### src/rtl/dmem_port_arbiter_pkg.sv
// Shared types for the data-memory port arbiter.
//   lc3b_word        : 16-bit data/address word
//   lc3b_rob_addr    : ROB tag carried by speculative loads
//   lc3b_mem_wmask   : byte enables on the memory port
//   dmem_arb_state_t : arbiter FSM states
package dmem_port_arbiter_pkg;

    typedef logic [15:0] lc3b_word;
    typedef logic [2:0]  lc3b_rob_addr;
    typedef logic [1:0]  lc3b_mem_wmask;

    typedef enum logic [1:0] {
        IDLE       = 2'd0,
        STORE      = 2'd1,
        LOAD       = 2'd2,
        LOAD_DRAIN = 2'd3
    } dmem_arb_state_t;

endpackage

### src/rtl/dmem_port_arbiter_starve.sv
// Saturating counter of consecutive store grants taken while a load waited.
//   clk, reset  : clock and synchronous reset (count returns to 0)
//   inc_i       : count one more store-over-load grant (saturates at LIMIT)
//   clr_i       : return to zero; wins over inc_i
//   count_o     : current count
//   at_limit_o  : count has reached LIMIT, the waiting load must win next
module arb_starve_counter #(
    parameter int LIMIT = 4,
    parameter int CNT_W = $clog2(LIMIT + 1)
) (
    input  logic             clk,
    input  logic             reset,
    input  logic             inc_i,
    input  logic             clr_i,
    output logic [CNT_W-1:0] count_o,
    output logic             at_limit_o
);

    logic [CNT_W-1:0] cnt_q;
    logic [CNT_W-1:0] cnt_d;

    always_comb begin
        cnt_d = cnt_q;
        if (clr_i) begin
            cnt_d = '0;
        end else if (inc_i && (cnt_q != CNT_W'(LIMIT))) begin
            cnt_d = cnt_q + 1'b1;
        end
    end

    always_ff @(posedge clk) begin
        if (reset) begin
            cnt_q <= '0;
        end else begin
            cnt_q <= cnt_d;
        end
    end

    assign count_o    = cnt_q;
    assign at_limit_o = (cnt_q == CNT_W'(LIMIT));

endmodule

### src/rtl/register.sv
// Generic load-enabled register with synchronous active-high reset to zero.
//   clk, reset : clock and synchronous reset
//   load_i     : capture d_i on the next rising edge
//   d_i / q_o  : data in / registered data out
module register #(
    parameter int WIDTH = 16
) (
    input  logic             clk,
    input  logic             reset,
    input  logic             load_i,
    input  logic [WIDTH-1:0] d_i,
    output logic [WIDTH-1:0] q_o
);

    logic [WIDTH-1:0] data_q;

    always_ff @(posedge clk) begin
        if (reset) begin
            data_q <= '0;
        end else if (load_i) begin
            data_q <= d_i;
        end
    end

    assign q_o = data_q;

endmodule

### src/rtl/dmem_port_arbiter.sv
// Shares one data-memory port between the commit stage (stores) and the
// load unit (speculative loads). One transaction at a time; the memory-side
// address/data/mask come only from registers latched at grant time.
//
// Handshake: a requester raises *_req and holds it (with its payload) until
// its one-cycle *_resp pulse; a load may instead be dropped by flush. The
// memory side sees a level strobe (dmem_read/dmem_write) held until the
// cycle in which dmem_resp is high; that cycle completes the transaction.
//
// Ports:
//   clk, reset                      : clock, synchronous active-high reset
//   st_req/st_addr/st_wdata/st_wmask: store request and payload
//   st_resp                         : store completion pulse
//   ld_req/ld_addr/ld_tag           : load request, address, ROB tag
//   ld_resp/ld_rdata/ld_tag_out     : load completion pulse, data, tag
//   flush                           : squash outstanding/pending loads
//   dmem_*                          : memory port
//   dbg_state_o, dbg_starve_cnt_o   : FSM state and starvation count
module dmem_port_arbiter
    import dmem_port_arbiter_pkg::*;
#(
    parameter int DATA_WIDTH   = 16,
    parameter int TAG_WIDTH    = 3,
    parameter int STARVE_LIMIT = 4,
    parameter int CNT_W        = $clog2(STARVE_LIMIT + 1)
) (
    input  logic                  clk,
    input  logic                  reset,

    input  logic                  st_req,
    input  logic [DATA_WIDTH-1:0] st_addr,
    input  logic [DATA_WIDTH-1:0] st_wdata,
    input  lc3b_mem_wmask         st_wmask,
    output logic                  st_resp,

    input  logic                  ld_req,
    input  logic [DATA_WIDTH-1:0] ld_addr,
    input  logic [TAG_WIDTH-1:0]  ld_tag,
    output logic                  ld_resp,
    output logic [DATA_WIDTH-1:0] ld_rdata,
    output logic [TAG_WIDTH-1:0]  ld_tag_out,

    input  logic                  flush,

    output logic                  dmem_read,
    output logic                  dmem_write,
    output logic [DATA_WIDTH-1:0] dmem_address,
    output logic [DATA_WIDTH-1:0] dmem_wdata,
    output lc3b_mem_wmask         dmem_wmask,
    input  logic                  dmem_resp,
    input  logic [DATA_WIDTH-1:0] dmem_rdata,

    output dmem_arb_state_t       dbg_state_o,
    output logic [CNT_W-1:0]      dbg_starve_cnt_o
);

    dmem_arb_state_t state_q;
    dmem_arb_state_t state_d;

    logic grant_st;
    logic grant_ld;
    logic st_resp_c;
    logic ld_resp_c;
    logic at_limit;
    logic ld_ok;

    logic [DATA_WIDTH-1:0] addr_d,  addr_q;
    logic [DATA_WIDTH-1:0] wdata_d, wdata_q;
    logic [1:0]            wmask_d, wmask_q;
    logic [TAG_WIDTH-1:0]  tag_d,   tag_q;
    logic                  latch_en;

    // A load is only eligible when no flush is squashing it this cycle.
    assign ld_ok = ld_req & ~flush;

    always_comb begin
        state_d    = state_q;
        grant_st   = 1'b0;
        grant_ld   = 1'b0;
        st_resp_c  = 1'b0;
        ld_resp_c  = 1'b0;
        dmem_read  = 1'b0;
        dmem_write = 1'b0;
        unique case (state_q)
            IDLE: begin
                // Stores win ties unless the waiting load has been passed
                // over STARVE_LIMIT times in a row.
                grant_st = st_req & ~(ld_ok & at_limit);
                grant_ld = ld_ok & (~st_req | at_limit);
                if (grant_st) begin
                    state_d = STORE;
                end else if (grant_ld) begin
                    state_d = LOAD;
                end
            end
            STORE: begin
                dmem_write = 1'b1;
                if (dmem_resp) begin
                    st_resp_c = 1'b1;
                    state_d   = IDLE;
                end
            end
            LOAD: begin
                dmem_read = 1'b1;
                if (dmem_resp) begin
                    ld_resp_c = ~flush;
                    state_d   = IDLE;
                end else if (flush) begin
                    state_d = LOAD_DRAIN;
                end
            end
            LOAD_DRAIN: begin
                // The read is already in flight; wait it out silently.
                dmem_read = 1'b1;
                if (dmem_resp) begin
                    state_d = IDLE;
                end
            end
            default: begin
                state_d = IDLE;
            end
        endcase
    end

    always_ff @(posedge clk) begin
        if (reset) begin
            state_q <= IDLE;
        end else begin
            state_q <= state_d;
        end
    end

    // Request latches: captured only on a grant, so the memory-side
    // signals stay constant for the whole transaction.
    assign latch_en = grant_st | grant_ld;
    assign addr_d   = grant_st ? st_addr  : ld_addr;
    assign wdata_d  = grant_st ? st_wdata : '0;
    assign wmask_d  = grant_st ? st_wmask : 2'b00;
    assign tag_d    = grant_ld ? ld_tag   : '0;

    register #(.WIDTH(DATA_WIDTH)) u_addr_reg (
        .clk(clk), .reset(reset), .load_i(latch_en), .d_i(addr_d), .q_o(addr_q)
    );
    register #(.WIDTH(DATA_WIDTH)) u_wdata_reg (
        .clk(clk), .reset(reset), .load_i(latch_en), .d_i(wdata_d), .q_o(wdata_q)
    );
    register #(.WIDTH(2)) u_wmask_reg (
        .clk(clk), .reset(reset), .load_i(latch_en), .d_i(wmask_d), .q_o(wmask_q)
    );
    register #(.WIDTH(TAG_WIDTH)) u_tag_reg (
        .clk(clk), .reset(reset), .load_i(latch_en), .d_i(tag_d), .q_o(tag_q)
    );

    arb_starve_counter #(.LIMIT(STARVE_LIMIT), .CNT_W(CNT_W)) u_starve (
        .clk       (clk),
        .reset     (reset),
        .inc_i     (grant_st & ld_req),
        .clr_i     (grant_ld | (grant_st & ~ld_req)),
        .count_o   (dbg_starve_cnt_o),
        .at_limit_o(at_limit)
    );

    // A reset abandons the transaction, so no response may escape during it.
    assign st_resp      = st_resp_c & ~reset;
    assign ld_resp      = ld_resp_c & ~reset;
    assign ld_rdata     = dmem_rdata;
    assign ld_tag_out   = tag_q;
    assign dmem_address = addr_q;
    assign dmem_wdata   = wdata_q;
    assign dmem_wmask   = (state_q == STORE) ? wmask_q : 2'b00;
    assign dbg_state_o  = state_q;

endmodule
### config.mk
export PLATFORM = ihp-sg13g2
export DESIGN_NAME = dmem_port_arbiter
export DESIGN_NICKNAME = d
export VERILOG_FILES = /design/src/rtl/dmem_port_arbiter_pkg.sv /design/src/rtl/dmem_port_arbiter_starve.sv /design/src/rtl/register.sv /design/src/rtl/dmem_port_arbiter.sv
export SDC_FILE = /design/constraint.sdc
export NUM_CORES = 1
export LEC_CHECK = 0
export BUFFER_PORTS_ARGS = -buffer_cell sg13g2_buf_2
export CAP_MARGIN = 20
export CORE_MARGIN = 25
export CORE_UTILIZATION = 43
export CTS_CLUSTER_SIZE = 5
export DETAILED_ROUTE_END_ITERATION = 6
export PLACE_DENSITY_LB_ADDON = 0.25
export SYNTH_ARGS = -nofsm -noshare
export SYNTH_HDL_FRONTEND = slang
export SYNTH_SLANG_ARGS = --single-unit
### constraint.sdc
create_clock -name clk -period 1.05 [get_ports clk]
set_clock_uncertainty 0.1 [all_clocks]
set_input_delay 0.0525 -clock clk [delete_from_list [all_inputs] [get_ports clk]]
set_output_delay 0.0525 -clock clk [all_outputs]
set_load 0.01 [all_outputs]
==> impl_metrics.py, run 1 <==
metrics = {
    "floorplanning": {
        "die_area_um2": 22460,
        "die_x_um": 149.9,
        "die_h_um": 149.9,
        "core_area_um2": 9765,
        "initial_utilization_pct": 43.91,
        "taps": 0,
        "rows": 26,
        "ios": 137,
    },
    "placement": {
        "dp_cells": 414,
        "hpwl_um": 9594,
        "portBuffers": 104,
        "globalplace.congestion": 0.5737,
        "pre_cts_ws_ps": -55.65,
    },
    "logic_synthesis": {
        "synth_top_area_share_pct": 47.99,
        "synth.distinct_cells": 26,
        "avgSynthCellArea_um2": 16.55,
        "ys_seq_area_share_pct": 47.99,
        "ys_warn_count": 1,
        "yosys_register_bits": 42,
        "synth_ff_type": "dfrbpq_1",
        "synth_area_leaders": "dfrbpq_1 (48%), nand4_1 (14%), nand3_1 (7.2%), buf_8 (6.1%), a21oi_1 (4.2%)",
        "yosys.area.top_type": "dfrbpq_1",
        "syn_area_um2": 4287,
        "syn_inst": 259,
    },
    "power": {
        "vdd_ir_drop_max_uv": 7080,
        "switchingPower_mw": 0.7600,
        "p_seq_share_pct": 61.8,
        "combPwrFrac_pct": 18.8,
        "intPower_mw": 3.028,
        "power_mw": 3.788,
        "leakage_nw": 239.6,
        "clockPowerShare_pct": 19.3,
        "cellPowerDensity_nw_per_um2": 551.2,
        "swShare_pct": 20.06,
    },
    "finish": {
        "mostFrequentLayoutCells": "buf_2 (117), dlygate4sd3_1 (56), nand4_1 (54)",
        "layout_commonest_cell": "buf_2",
        "n_antenna_cell": 0,
        "final_cell_count_no_fill": 496,
        "layout-drive-gt1-share_pct": 32.06,
        "area_growth_pct": 60.30,
        "fin_nets": 566,
    },
    "timing": {
        "hold_ws_ps": 5.008,
        "relSlewSlack_pct": 91.64,
        "period_minus_slack_ps": 1104,
        "worstMarginPinSlew_ps": 209.6,
        "setup_viol": 20,
        "rsz0062_at_grt": "true",
        "final_max_slew_viol_count": 0,
        "final_hold_viol_count": 0,
        "fmax_mhz": 905.5,
        "finalCritPeriodShare_pct": 105.2,
        "drv_fanout": 0,
        "worst_slack_ps": -54.37,
    },
    "outcome": {
        "status": "finished, violations left",
        "violations": "setup timing",
    },
    "routing": {
        "via_per_inst": 5.540,
        "vias": 2748,
        "remaining_drc_errors": 0,
        "wl_per_cell_um": 26.44,
        "antenna_left": 0,
        "drtIter0Drc": 208,
        "routed_wirelength_um": 13110,
        "drt-pass1-iter-count": 4,
    },
    "critical_path": {
        "critical-path-slowest-cell": "dfrbpq_1",
        "slowest_delay_ps": 190,
        "path_max_fanout": 4,
        "startpoint_type": "register",
        "worstSetupPathType": "reg2reg",
        "crit_family": "simple AND/OR/NAND/NOR gates",
        "critical_path_buf_inv_count": 2,
        "crit_arrival_ps": 1100,
        "crit_chain": "nand2b_2 -> nand3b_1 -> buf_4 -> buf_8 -> nand4_1 -> nand3_1",
        "worstPathRequired_ps": 1050,
        "setup.worst_path.end_class": "register",
    },
    "clocking": {
        "ctsHtreeMaxLevel": 3,
        "worstSkewPairLatency_ps": 230,
        "clkTransAtPathRegs_ps": 50,
        "clockBufferDepth": 2,
        "root_buffer": "buf_4",
        "numClockSinks": 42,
        "cts_tree": "built",
        "cts_buffers": 9,
    },
    "min_path": {
        "hold_path.class": "in2out",
    },
    "grt": {
        "grt_pass1_vias": 2746,
        "overflow": 0,
        "grt_pass1_wl_um": 19380,
        "antenna_found_initial": 0,
        "grt_max_degree": 9,
        "track_usage_pct": 7.953,
    },
    "job": {
        "cap_viol_max_count": 0,
    },
}
==> path summary, 6_finish.rpt <==
check	from	end	slack (ps)	cells after the start
setup / recovery	u_starve.count_o[1]	u_addr_reg.q_o[11]	-50	6
hold reg to reg	u_wmask_reg.q_o[0]	u_wmask_reg.q_o[0]	200	2
setup reg to reg	u_starve.count_o[1]	u_addr_reg.q_o[11]	-50	6
hold / removal	dmem_rdata[1]	ld_rdata[1]	5	0
==> area by class of cell <==
class                      count  area [µm²]
multi-input combinational    167        1657
sequential                    42        2061
clock buffer                  10       137.9
tie                           42       304.8
timing repair buffer         223        2645
clock inverter                 6       32.66
fill                         453        2892
inverter                       6       34.47
==> cell usage after synthesis (2+ instances only) <==
master,n
a21oi_1,20
and2_1,3
buf_1,22
buf_2,3
buf_4,6
buf_8,11
dfrbpq_1,42
inv_1,6
nand2_1,23
nand2b_1,5
nand3_1,34
nand4_1,54
nor2_1,2
nor2_2,2
nor3_1,7
nor4_1,2
o21ai_1,7
xor2_1,2
==> timing repair <==
action,CTS,global route
setup endpoints to repair,35,46
gates resized for setup,13,21
gates cloned,0,0
setup buffers,6,4
hold buffers,56,0
pin swaps,55,29
endpoints found under the hold margin,39,0
==> state kept, by name, summed over array words and instances, names as in the netlist <==
register          cells
dbg_state_o           2
u_addr_reg.q_o       16
u_starve.count_o      3
u_tag_reg.q_o         3
u_wdata_reg.q_o      16
u_wmask_reg.q_o       2
==> cells by family after synthesis <==
| family | synth area share [%] |
|---|---|
| other | 0.1693 |
| flip-flops | 47.99 |
| AND/OR/NAND/NOR | 30.47 |
| buffers and inverters | 14.26 |
| AO/OA/AOI/OAI | 6.009 |
| XOR/XNOR | 0.6771 |
| multiplexers | 0.4232 |
==> through the flow <==
stage | instance area (µm²) | util, % | TNS [ps]
after floorplan | 4587 | - | -360.1
after global placement | 5499 | 56.32 | 0
after detailed placement | 5499 | 56.32 | -349.5
after CTS | 6731 | 68.93 | -355.1
after global routing | 6873 | 70.38 | -3367
final | 6873 | 70.38 | -365.9
==> routing by layer <==
layer,global-route usage [%],vias to the layer above,share of wire (%),routed length (µm)
Metal3,11.58,87,42,5506
Metal1,-,1392,-,-
Metal4,0.1046,2,2.8,373
Metal5,0,-,0.023,3
Metal2,21.29,1267,55,7229
==> power groups by stage <==
stage	Clock, mW	Sequential [mW]	Combinational (mW)
2_1_floorplan	0	2.38	0.296
3_3_place_gp	0	2.36	0.534
3_5_place_dp	0	2.37	0.540
4_1_cts	0.753	2.34	0.674
5_1_grt	0.834	2.35	0.778
6_report	0.733	2.34	0.714
==> worst reg2reg max path: stages, from the launching register on <==
cell      delay, ps
dfrbpq_1        190
nand2b_2        140
nand3b_1        180
buf_4           140
buf_8            80
nand4_1          40
nand3_1         100
No activity file was read; power rests on OpenSTA's default activity.
==> inputs of run 2 (changes only) <==
- ABC_AREA: default -> 1
- CORE_UTILIZATION: 43 -> 42
==> impl_metrics.py, run 2 <==
metrics = {
    "outcome": {
        "status": "finished, violations left",
        "violations": "setup timing",
    },
    "min_path": {
        "hold_path.class": "in2out",
        "holdPathStages": 0,
        "hold_path_end": "ld_rdata[15]",
        "min_from": "dmem_rdata[15]",
    },
    "finish": {
        "nFillCells": 430,
        "design_area_um2": 6708,
        "area_growth_pct": 61.87,
        "mostFrequentLayoutCells": "buf_2 (112), dlygate4sd3_1 (50), nand2_1 (44)",
        "fin_nets": 583,
        "regArea_um2": 2065,
        "n_antenna_cell": 0,
        "fin_util_pct": 71.79,
        "layout_commonest_cell": "buf_2",
        "layout-drive-gt1-share_pct": 33.72,
        "multi_input_area_um2": 1669,
    },
    "routing": {
        "wl_per_cell_um": 23.05,
        "drt-pass1-iter-count": 4,
        "drtIter0Drc": 113,
        "remaining_drc_errors": 0,
        "vias": 2470,
        "routed_wirelength_um": 11830,
        "via_per_inst": 4.815,
        "antenna_left": 0,
    },
    "timing": {
        "hold_ws_ps": 5.008,
        "final_max_slew_viol_count": 0,
        "fmax_mhz": 891.7,
        "worstMarginPinSlew_ps": 190.4,
        "finalCritPeriodShare_pct": 106.8,
        "final_hold_viol_count": 0,
        "relSlewSlack_pct": 92.41,
        "rsz0062_at_grt": "true",
        "worst_slack_ps": -71.45,
        "setup_viol": 29,
        "drv_fanout": 0,
        "period_minus_slack_ps": 1121,
    },
    "floorplanning": {
        "die_h_um": 149.3,
        "taps": 0,
        "core_area_um2": 9344,
        "die_x_um": 149.3,
        "ios": 137,
        "die_area_um2": 22300,
        "rows": 25,
        "initial_utilization_pct": 44.35,
    },
    "logic_synthesis": {
        "yosys.area.top_type": "dfrbpq_1",
        "syn_area_um2": 4144,
        "ys_seq_area_share_pct": 49.65,
        "yosys_register_bits": 42,
        "syn_inst": 288,
        "ys_warn_count": 1,
        "avgSynthCellArea_um2": 14.39,
        "synth.distinct_cells": 25,
        "synth_area_leaders": "dfrbpq_1 (50%), nand2_1 (8.2%), nor2_1 (7.0%), nand3_1 (4.8%), a21oi_1 (4.6%)",
        "yosysMostFrequentCell": "nand2_1",
        "synth_top_area_share_pct": 49.65,
        "ys_top_cells_by_count": "nand2_1 (47), dfrbpq_1 (42), nor2_1 (40)",
        "synth_ff_type": "dfrbpq_1",
    },
    "critical_path": {
        "path_max_fanout": 5,
        "timing.reg2reg.setup_slack_ps": -70,
        "crit_arrival_ps": 1110,
        "reg2reg_from": "u_starve.count_o[0]",
        "r2r_end": "u_starve.count_o[0]",
        "setup.worst_path.end_class": "register",
        "worstSetupPathType": "reg2reg",
        "worstPathRequired_ps": 1040,
        "startpoint_type": "register",
        "reg2reg_depth": 9,
    },
    "placement": {
        "hpwl_um": 8814,
        "portBuffers": 104,
        "globalplace.congestion": 0.5568,
        "dpl-instance-area_um2": 5476,
    },
    "power": {
        "p_seq_share_pct": 53.4,
        "swShare_pct": 23.93,
        "intPower_mw": 3.607,
        "combPwrFrac_pct": 31.3,
        "cellPowerDensity_nw_per_um2": 706.9,
        "switchingPower_mw": 1.135,
        "clockPowerShare_pct": 15.3,
        "leakage_nw": 221.6,
        "vdd_ir_drop_max_uv": 19470,
    },
    "clocking": {
        "numClockSinks": 42,
        "cts_tree": "built",
        "clkTransAtPathRegs_ps": 40,
        "clockBufferDepth": 2,
        "ctsHtreeMaxLevel": 3,
        "root_buffer": "buf_4",
        "worstSkewPairLatency_ps": 230,
        "cts_buffers": 9,
    },
    "grt": {
        "overflow": 0,
        "grt_pass1_vias": 2568,
        "antenna_found_initial": 0,
        "grt_max_degree": 9,
        "track_usage_pct": 7.207,
        "grt_pass1_wl_um": 17530,
    },
    "job": {
        "cap_viol_max_count": 0,
    },
}
run 2: changes by cell type in the layout (fill, tap and decap cells not counted), sizes merged, moves of 2 or more:
| cell | change |
|---|---|
| buf | -18 |
| dlygate4sd3 | -6 |
| inv | +19 |
| nand2 | +30 |
| nand2b | -4 |
| nand3 | -12 |
| nand4 | -52 |
| nor2 | +38 |
| nor2b | +20 |
| nor3 | -3 |
| o21ai | +11 |
| xor2 | -2 |
run 2: worst max-delay path, stage by stage (launching register included):
cell	delay [ps]
dfrbpq_2	190
nor2_2	60
nand2_2	50
nand2_2	50
nand2_2	50
nand2_2	60
buf_2	110
buf_1	80
o21ai_1	110
nor3_1	130
run 2: worst max-delay path by stage:
stage | from | to | slack, ps | cells past startpoint
after global placement | u_starve.count_o[0] | u_wdata_reg.q_o[14] | -7 | 10
after global routing | u_starve.count_o[0] | u_starve.count_o[0] | -180 | 9
after floorplan | dbg_state_o[1] | u_addr_reg.q_o[0] | 10 | 8
final | u_starve.count_o[0] | u_starve.count_o[0] | -70 | 9
after CTS | u_starve.count_o[0] | u_starve.count_o[2] | -30 | 9
after detailed placement | u_starve.count_o[0] | u_wdata_reg.q_o[10] | -50 | 10
run 2: per-layer routing:
metal	up-vias	routed length (µm)	GRT usage (%)
Metal4	0	162	0
Metal5	-	0	0
Metal2	1093	7005	19.73
Metal3	47	4658	10.23
Metal1	1330	-	-
run 2: per-stage QoR:
stage	TNS, ps	cells	total power [mW]	setup slack [ps]
final	-581.0	513	4.742	-71.45
after global routing	-4277	513	4.994	-175.6
after CTS	-449.4	508	4.616	-31.63
after detailed placement	-426.0	443	3.748	-54.94
after global placement	-10.09	443	3.731	-7.186
after floorplan	0	329	3.245	13.65
run 2: cells by family (layout without fill, tap and decap cells):
group                     Yosys count  count (layout)  synth area share, %
AOI/OAI and AO/OA                  39              39                8.538
xor gates and xnor gates            1               1               0.3503
buffers and inverters              56             240                10.90
DFF                                42              42                49.65
other                               1              42               0.1751
and+or+nand+nor                   149             149                30.39
run 2: final cells by class:
cell class | instances | share of cell area (%)
sequential | 42 | 30.78
clock inverter | 6 | 0.4869
inverter | 25 | 2.380
clock buffer | 10 | 2.056
timing repair buffer | 199 | 34.87
tie | 42 | 4.544
multi-input combinational | 189 | 24.89
run 2: repair_timing:
action,in CTS,in global routing
hold endpoints to repair,36,1
pin swaps,3,4
endpoints found under the setup margin,36,46
setup buffers,0,4
gates resized for setup,12,24
hold buffers,49,1
run 2: power by group through the flow:
stage	sequential [mW]	combinational, mW	clock [mW]
floorplan	2.59	0.650	0
global placement	2.55	1.18	0
detailed placement	2.55	1.19	0
CTS	2.53	1.34	0.747
global route	2.55	1.63	0.814
finish	2.53	1.49	0.723
